## config.mk

```make
export PLATFORM = asap7
export DESIGN_NAME = uart_rx_cfg
export DESIGN_NICKNAME = d
export VERILOG_FILES = /design/src/rtl/uart_rx_cfg.sv
export SDC_FILE = /design/constraint.sdc
export NUM_CORES = 1
export LEC_CHECK = 0
export ABC_AREA = 1
export BUFFER_PORTS_ARGS = -buffer_cell BUFx4_ASAP7_75t_R
export CAP_MARGIN = 20
export CORE_MARGIN = 2.5
export CORE_UTILIZATION = 45
export CORNER = WC
export DETAILED_ROUTE_END_ITERATION = 16
export REMOVE_ABC_BUFFERS = 1
export SETUP_SLACK_MARGIN = 10.0
export SYNTH_ARGS = -nofsm -noshare
export SYNTH_HDL_FRONTEND = slang
export SYNTH_SLANG_ARGS = --single-unit
export TNS_END_PERCENT = 1
```

## constraint.sdc

```tcl
# times in ps, capacitances in fF
create_clock -name clk -period 1060 [get_ports clk]
set_clock_uncertainty 20 [all_clocks]
set_input_delay 159 -clock clk [delete_from_list [all_inputs] [get_ports clk]]
set_output_delay 159 -clock clk [all_outputs]
set_load 2 [all_outputs]
```

## src/rtl/uart_rx_cfg.sv

```systemverilog
// uart_rx_cfg: oversampled UART receiver with 3-sample vote, runtime parity/stop modes, break detect, output FIFO.
// Latency: the last stop-bit vote tick is followed by a FIFO push on the next clk; m_valid rises the clk after that.
// Backpressure: m_valid/m_ready pop; a frame that completes while the FIFO is full is dropped and pulses rx_overrun.
module uart_rx_cfg #(
  parameter int DATA_BITS  = 8,
  parameter int OVERSAMPLE = 16,
  parameter int FIFO_DEPTH = 4
) (
  input  logic                 clk,
  input  logic                 rst_n,
  input  logic                 rx_baud_tick,
  input  logic                 rx_in,
  input  logic [1:0]           cfg_parity,
  input  logic                 cfg_two_stop,
  output logic                 m_valid,
  input  logic                 m_ready,
  output logic [DATA_BITS-1:0] m_data,
  output logic                 m_frame_err,
  output logic                 m_parity_err,
  output logic                 rx_overrun,
  output logic                 rx_break,
  output logic                 rx_busy
);

  localparam int SC_W = $clog2(OVERSAMPLE);
  localparam int BC_W = $clog2(DATA_BITS);
  localparam int AW   = $clog2(FIFO_DEPTH);
  localparam int CW   = AW + 1;
  localparam int EW   = DATA_BITS + 2;

  localparam logic [SC_W-1:0] TICK_SMP0 = SC_W'(OVERSAMPLE / 2 - 1);
  localparam logic [SC_W-1:0] TICK_SMP1 = SC_W'(OVERSAMPLE / 2);
  localparam logic [SC_W-1:0] TICK_VOTE = SC_W'(OVERSAMPLE / 2 + 1);
  localparam logic [SC_W-1:0] TICK_LAST = SC_W'(OVERSAMPLE - 1);
  localparam logic [BC_W-1:0] BIT_LAST  = BC_W'(DATA_BITS - 1);
  localparam logic [CW-1:0]   CNT_FULL  = CW'(FIFO_DEPTH);

  localparam logic [2:0] S_IDLE   = 3'd0;
  localparam logic [2:0] S_START  = 3'd1;
  localparam logic [2:0] S_DATA   = 3'd2;
  localparam logic [2:0] S_PARITY = 3'd3;
  localparam logic [2:0] S_STOP1  = 3'd4;
  localparam logic [2:0] S_STOP2  = 3'd5;

  logic                 rx_meta, rxs;
  logic [2:0]           state;
  logic [SC_W-1:0]      sample_cnt;
  logic [BC_W-1:0]      bit_cnt;
  logic                 smp0, smp1;
  logic [DATA_BITS-1:0] shreg;
  logic [1:0]           par_mode;
  logic                 two_stop;
  logic                 par_bit, perr, ferr, brk, brk_hold;
  logic                 push_req, push_brk;
  logic [EW-1:0]        push_ent;

  logic [EW-1:0]        mem [FIFO_DEPTH];
  logic [AW-1:0]        wr_ptr, rd_ptr;
  logic [CW-1:0]        count;
  logic [EW-1:0]        head;

  logic at_smp0, at_smp1, at_vote, at_last;
  logic vote, par_en, brk_det, full, do_pop, do_push;

  assign at_smp0 = rx_baud_tick && (sample_cnt == TICK_SMP0);
  assign at_smp1 = rx_baud_tick && (sample_cnt == TICK_SMP1);
  assign at_vote = rx_baud_tick && (sample_cnt == TICK_VOTE);
  assign at_last = rx_baud_tick && (sample_cnt == TICK_LAST);

  assign vote    = (smp0 & smp1) | (smp0 & rxs) | (smp1 & rxs);
  assign par_en  = ^par_mode;
  // Break: all-zero data, zero parity bit when one is present, and a low first stop bit.
  assign brk_det = (shreg == '0) && !(par_en && par_bit) && !vote;

  // Two-flop synchroniser; the line idles high so reset to 1.
  always_ff @(posedge clk or negedge rst_n) begin
    if (!rst_n) begin
      rx_meta <= 1'b1;
      rxs     <= 1'b1;
    end else begin
      rx_meta <= rx_in;
      rxs     <= rx_meta;
    end
  end

  // Oversample counter: held at 0 in IDLE so each frame is timed from its own start edge.
  always_ff @(posedge clk or negedge rst_n) begin
    if (!rst_n) begin
      sample_cnt <= '0;
    end else if (state == S_IDLE) begin
      sample_cnt <= '0;
    end else if (rx_baud_tick) begin
      sample_cnt <= (sample_cnt == TICK_LAST) ? '0 : sample_cnt + 1'b1;
    end
  end

  // Capture the two samples that precede the voting tick.
  always_ff @(posedge clk or negedge rst_n) begin
    if (!rst_n) begin
      smp0 <= 1'b1;
      smp1 <= 1'b1;
    end else begin
      if (at_smp0) smp0 <= rxs;
      if (at_smp1) smp1 <= rxs;
    end
  end

  // Frame state machine; the completed entry is staged in push_ent for one clk.
  always_ff @(posedge clk or negedge rst_n) begin
    if (!rst_n) begin
      state    <= S_IDLE;
      bit_cnt  <= '0;
      shreg    <= '0;
      par_mode <= 2'b00;
      two_stop <= 1'b0;
      par_bit  <= 1'b0;
      perr     <= 1'b0;
      ferr     <= 1'b0;
      brk      <= 1'b0;
      brk_hold <= 1'b0;
      push_req <= 1'b0;
      push_brk <= 1'b0;
      push_ent <= '0;
    end else begin
      push_req <= 1'b0;
      if (rxs) brk_hold <= 1'b0;
      case (state)
        S_IDLE: begin
          if (!rxs && !brk_hold) begin
            state    <= S_START;
            par_mode <= cfg_parity;
            two_stop <= cfg_two_stop;
            perr     <= 1'b0;
            ferr     <= 1'b0;
            brk      <= 1'b0;
          end
        end
        S_START: begin
          if (at_vote && vote) begin
            state <= S_IDLE;
          end else if (at_last) begin
            state   <= S_DATA;
            bit_cnt <= '0;
          end
        end
        S_DATA: begin
          if (at_vote) shreg <= {vote, shreg[DATA_BITS-1:1]};
          if (at_last) begin
            if (bit_cnt == BIT_LAST) state <= par_en ? S_PARITY : S_STOP1;
            else bit_cnt <= bit_cnt + 1'b1;
          end
        end
        S_PARITY: begin
          if (at_vote) begin
            par_bit <= vote;
            // Odd mode (2'b10) inverts the XOR of the data bits.
            if (vote != ((^shreg) ^ par_mode[1])) perr <= 1'b1;
          end
          if (at_last) state <= S_STOP1;
        end
        S_STOP1: begin
          if (at_vote) begin
            ferr <= ferr | !vote;
            if (brk_det) begin
              brk      <= 1'b1;
              brk_hold <= 1'b1;
            end
            // Single stop bit: finish half a bit early to resync on the next start edge.
            if (!two_stop) begin
              state    <= S_IDLE;
              push_req <= 1'b1;
              push_brk <= brk_det;
              push_ent <= {perr, ferr | !vote, shreg};
            end
          end else if (at_last && two_stop) begin
            state <= S_STOP2;
          end
        end
        S_STOP2: begin
          if (at_vote) begin
            state    <= S_IDLE;
            push_req <= 1'b1;
            push_brk <= brk;
            push_ent <= {perr, ferr | !vote, shreg};
          end
        end
        default: state <= S_IDLE;
      endcase
    end
  end

  assign full       = (count == CNT_FULL);
  assign m_valid    = (count != '0);
  assign do_pop     = m_valid && m_ready;
  // A pop in the same clk frees the slot, so a full FIFO still accepts the push.
  assign do_push    = push_req && (!full || do_pop);
  assign rx_overrun = push_req && full && !do_pop;
  assign rx_break   = push_req && push_brk;
  assign rx_busy    = (state != S_IDLE);

  // FIFO storage needs no reset; outputs are gated by m_valid.
  always_ff @(posedge clk) begin
    if (do_push) mem[wr_ptr] <= push_ent;
  end

  // FIFO pointers and occupancy.
  always_ff @(posedge clk or negedge rst_n) begin
    if (!rst_n) begin
      wr_ptr <= '0;
      rd_ptr <= '0;
      count  <= '0;
    end else begin
      if (do_push) wr_ptr <= wr_ptr + 1'b1;
      if (do_pop)  rd_ptr <= rd_ptr + 1'b1;
      if (do_push && !do_pop)      count <= count + 1'b1;
      else if (!do_push && do_pop) count <= count - 1'b1;
    end
  end

  assign head         = mem[rd_ptr];
  assign m_data       = m_valid ? head[DATA_BITS-1:0] : '0;
  assign m_frame_err  = m_valid && head[DATA_BITS];
  assign m_parity_err = m_valid && head[DATA_BITS+1];

endmodule

```

==> results.json <==
{
  "cts_setup_buffers": 0,
  "p_clk_share_pct": 20.5,
  "p_per_area_mw_per_mm2": 3300,
  "cts_sinks": 89,
  "place_hpwl_um": 751,
  "wl_um": 1070,
  "maxSlewViolCount": 0,
  "route.m4.wl_um": 59,
  "multi_input_area_sq_um": 31.3,
  "p_int_w": 0.000152,
  "cts_tree": "built",
  "cts_buffers": 9,
  "comb_power_share_pct": 44.2,
  "yosys_warnings": 1,
  "die_y_um": 17.1,
  "start_kind": "flop",
  "worstPathRequired_ps": 881,
  "fill_cells": 751,
  "power.share.sequential_pct": 35.3,
  "synth_comb_area_leader": "compound AO/OA/AOI/OAI gates",
  "core-area_sq_um": 143,
  "initial_core_util_pct": 45.9,
  "critPathKind": "flop to primary output",
  "antenna_cells": 0,
  "grt_pass1_vias": 3826,
  "regArea_sq_um": 30.2,
  "track_usage_pct": 4.75,
  "drc_errors": 0,
  "finalHoldViolations": 0,
  "synth_compound_area_share_pct": 23.4,
  "ir_drop_mv": 0.742,
  "ant_nets": 0,
  "wire_per_inst_um": 1.69,
  "synthAdderAreaFrac_pct": 0.511,
  "rsz0062_at_grt": "no",
  "h-tree-depth": 3,
  "first_pass_iters": 3,
  "wl_m2_um": 462,
  "grt_pass1_wl_um": 1800,
  "drt_iter0_drc": 81,
  "vias": 4002,
  "max_freq_ghz": 1.47,
  "fin_setup_tns_ps": 0,
  "synthXorXnorAreaFrac_pct": 4.64,
  "synth_simple_gate_area_share_pct": 19.1,
  "worst_slew_margin_rel_pct": 28.6,
  "tightest_slew_ps": 228,
  "ys_seq_area_share_pct": 46.0,
  "ios": 22,
  "clockBufferDepth": 2,
  "nets": 550,
  "drive_above_1_share_pct": 20.7,
  "p_leak_nw": 806,
  "switchingPower_w": 0.0000890,
  "worstHoldPathType": "flop to flop",
  "routed-wl-m3_um": 523,
  "synth-seq-cells": 89,
  "swShare_pct": 36.9,
  "clock_latency_ps": 97,
  "io_buffers": 21,
  "postSynthCellCount": 475,
  "grt_max_degree": 50,
  "fin_crit_sh_pct": 64.1,
  "syn2layout_area_growth_pct": 11.3,
  "die_area_sq_um": 292,
  "cts_hold_buf": 0,
  "status": "completed",
  "finalPower_w": 0.000241,
  "vias_per_cell": 6.31,
  "grt.overflow.total": 0,
  "ctsRootBufferMaster": "BUFx4",
  "path_clk_slew_ps": 40,
  "synth_area_per_cell_sq_um": 0.138,
  "synth_area_sq_um": 65.7,
  "min_period_ps": 680,
  "ctsResizeCount": 0,
  "place.gp.congestion": 0.497,
  "rows": 44,
  "cap_violations": 0,
  "crit_path_end_kind": "primary output",
  "path_max_fanout": 12,
  "die_x_um": 17.1,
  "timing.hold.ws_ps": 47.3,
  "setup_viol": 0,
  "ys_types": 34,
  "crit_arrival_ps": 501
}
-- metrics by stage --
step,setup slack [ps],util [%],instances,area (sq um)
4_1_cts,375,51.1,634,73.1
5_1_grt,348,51.1,634,73.1
6_report,380,51.1,634,73.1
3_5_place_dp,480,49.8,618,71.2
2_1_floorplan,488,-,504,66.1
3_3_place_gp,482,49.8,618,71.2
-- power groups by stage --
stage	Combinational, W	Clock, W	Sequential (W)
5_1_grt	0.000114	0.0000529	0.0000858
3_5_place_dp	0.000108	0	0.0000878
2_1_floorplan	0.0000824	0	0.0000886
6_report	0.000107	0.0000494	0.0000852
3_3_place_gp	0.000108	0	0.0000876
4_1_cts	0.000108	0.0000504	0.0000852
-- sequential cells by signal (all words and copies together), names as in the netlist, 2 cells and up --
name,count
wr_ptr,2
par_mode,2
sample_cnt,4
bit_cnt,3
shreg,8
count,3
mem,40
state,3
rd_ptr,2
push_ent,10
-- path summary, 6_finish.rpt --
kind | startpoint | to | slack, ps | cells after the start
max | rd_ptr[0]$_DFFE_PN0P_ | m_parity_err | 380 | 5
min | rx_meta$_DFF_PN1_ | rxs$_DFF_PN1_ | 47 | 1
max reg2reg | count[0]$_DFFE_PN0P_ | count[2]$_DFFE_PN0P_ | 487 | 9
min reg2reg | rx_meta$_DFF_PN1_ | rxs$_DFF_PN1_ | 47 | 1
max in group asynchronous | rst_n | rx_meta$_DFF_PN1_ | 847 | 1
min in group asynchronous | rst_n | count[0]$_DFFE_PN0P_ | 73 | 1
-- logic make-up after synthesis --
group | count (synthesis)
flip-flops | 89
AO/OA/AOI/OAI | 157
other | 1
buffers and inverters | 72
AND/OR/NAND/NOR | 135
XOR/XNOR | 19
adder cells (fa/ha/maj) | 2
-- layer usage --
| metal | part of all wire, % | track usage, % | up-vias |
|---|---|---|---|
| M5 | 2.3 | 1.54 | 0 |
| M7 | 0 | 0 | - |
| M6 | 0 | 0 | 0 |
| M1 | - | - | 1622 |
| M3 | 49 | 9.31 | 119 |
| M4 | 5.5 | 1.39 | 23 |
| M2 | 43 | 10.8 | 2238 |
-- layout by cell type (no fill, tap or decap) --
master and n:
BUFx24 1, MAJx2 1, AND3x1 13, OAI21x1 23, AND5x1 1, OR4x2 1, NOR2x2 4, NAND3x1 2
BUFx4 30, OR3x1 4, DFFASRHQNx1 49, OR2x2 2, NAND2x2 3, NOR2x1 56, AOI21x1 16, OA21x2 25
INVx2 1, XOR2x2 16, AND2x6 1, INVx3 4, INVx8 1, AO21x1 89, AOI22x1 1, NAND2x1 38
OR2x4 1, BUFx4f 1, XNOR2x2 3, BUFx2 6, FAx1 1, DFFHQNx1 40, INVx1 50, AND2x2 8
INVx5 1, TIEHIx1 49, OA211x2 1, AND4x1 1, AO21x2 2
-- Yosys cell counts --
master       instances  area (sq um)
AND2x2               8         0.700
AND2x6               1         0.175
AND3x1              13          1.14
AND4x1               1         0.102
AND5x1               1         0.117
AO21x1              89          7.79
AO21x2               2         0.204
AOI21x1             16          1.87
AOI22x1              1         0.146
BUFx12f              1         0.262
BUFx2               14          1.02
BUFx3                4         0.350
DFFASRHQNx1         49          18.6
DFFHQNx1            40          11.7
FAx1                 1         0.204
INVx1               50          2.19
INVx3                2         0.146
INVx8                1         0.146
MAJx2                1         0.131
NAND2x1             38          3.32
NAND2x2              3         0.437
NAND3x1              2         0.321
NOR2x1              56          4.90
NOR2x2               4         0.583
OA211x2              1         0.117
OA21x2              25          2.55
OAI21x1             23          2.68
OR2x2                2         0.175
OR2x4                1         0.117
OR3x1                4         0.350
OR4x2                1         0.117
TIEHIx1              1        0.0437
XNOR2x2              3         0.481
XOR2x2              16          2.57
-- worst max-delay path, stage by stage, from the launching register on --
cell and delay (ps):
DFFASRHQNx1 151, INVx1 105, AO21x1 48, AO21x1 27, AOI21x1 17, BUFx4 55
-- final cells by class --
cell class	instances	share of cell area [%]
multi-input cells	313	42.8
well taps	88	3.51
repair buffers	26	3.43
clock buffers	12	2.11
flip-flops and latches	89	41.4
inverters	53	3.39
tie cells	49	2.93
clock inverters	4	0.419
(Power assumes the default switching activity.)
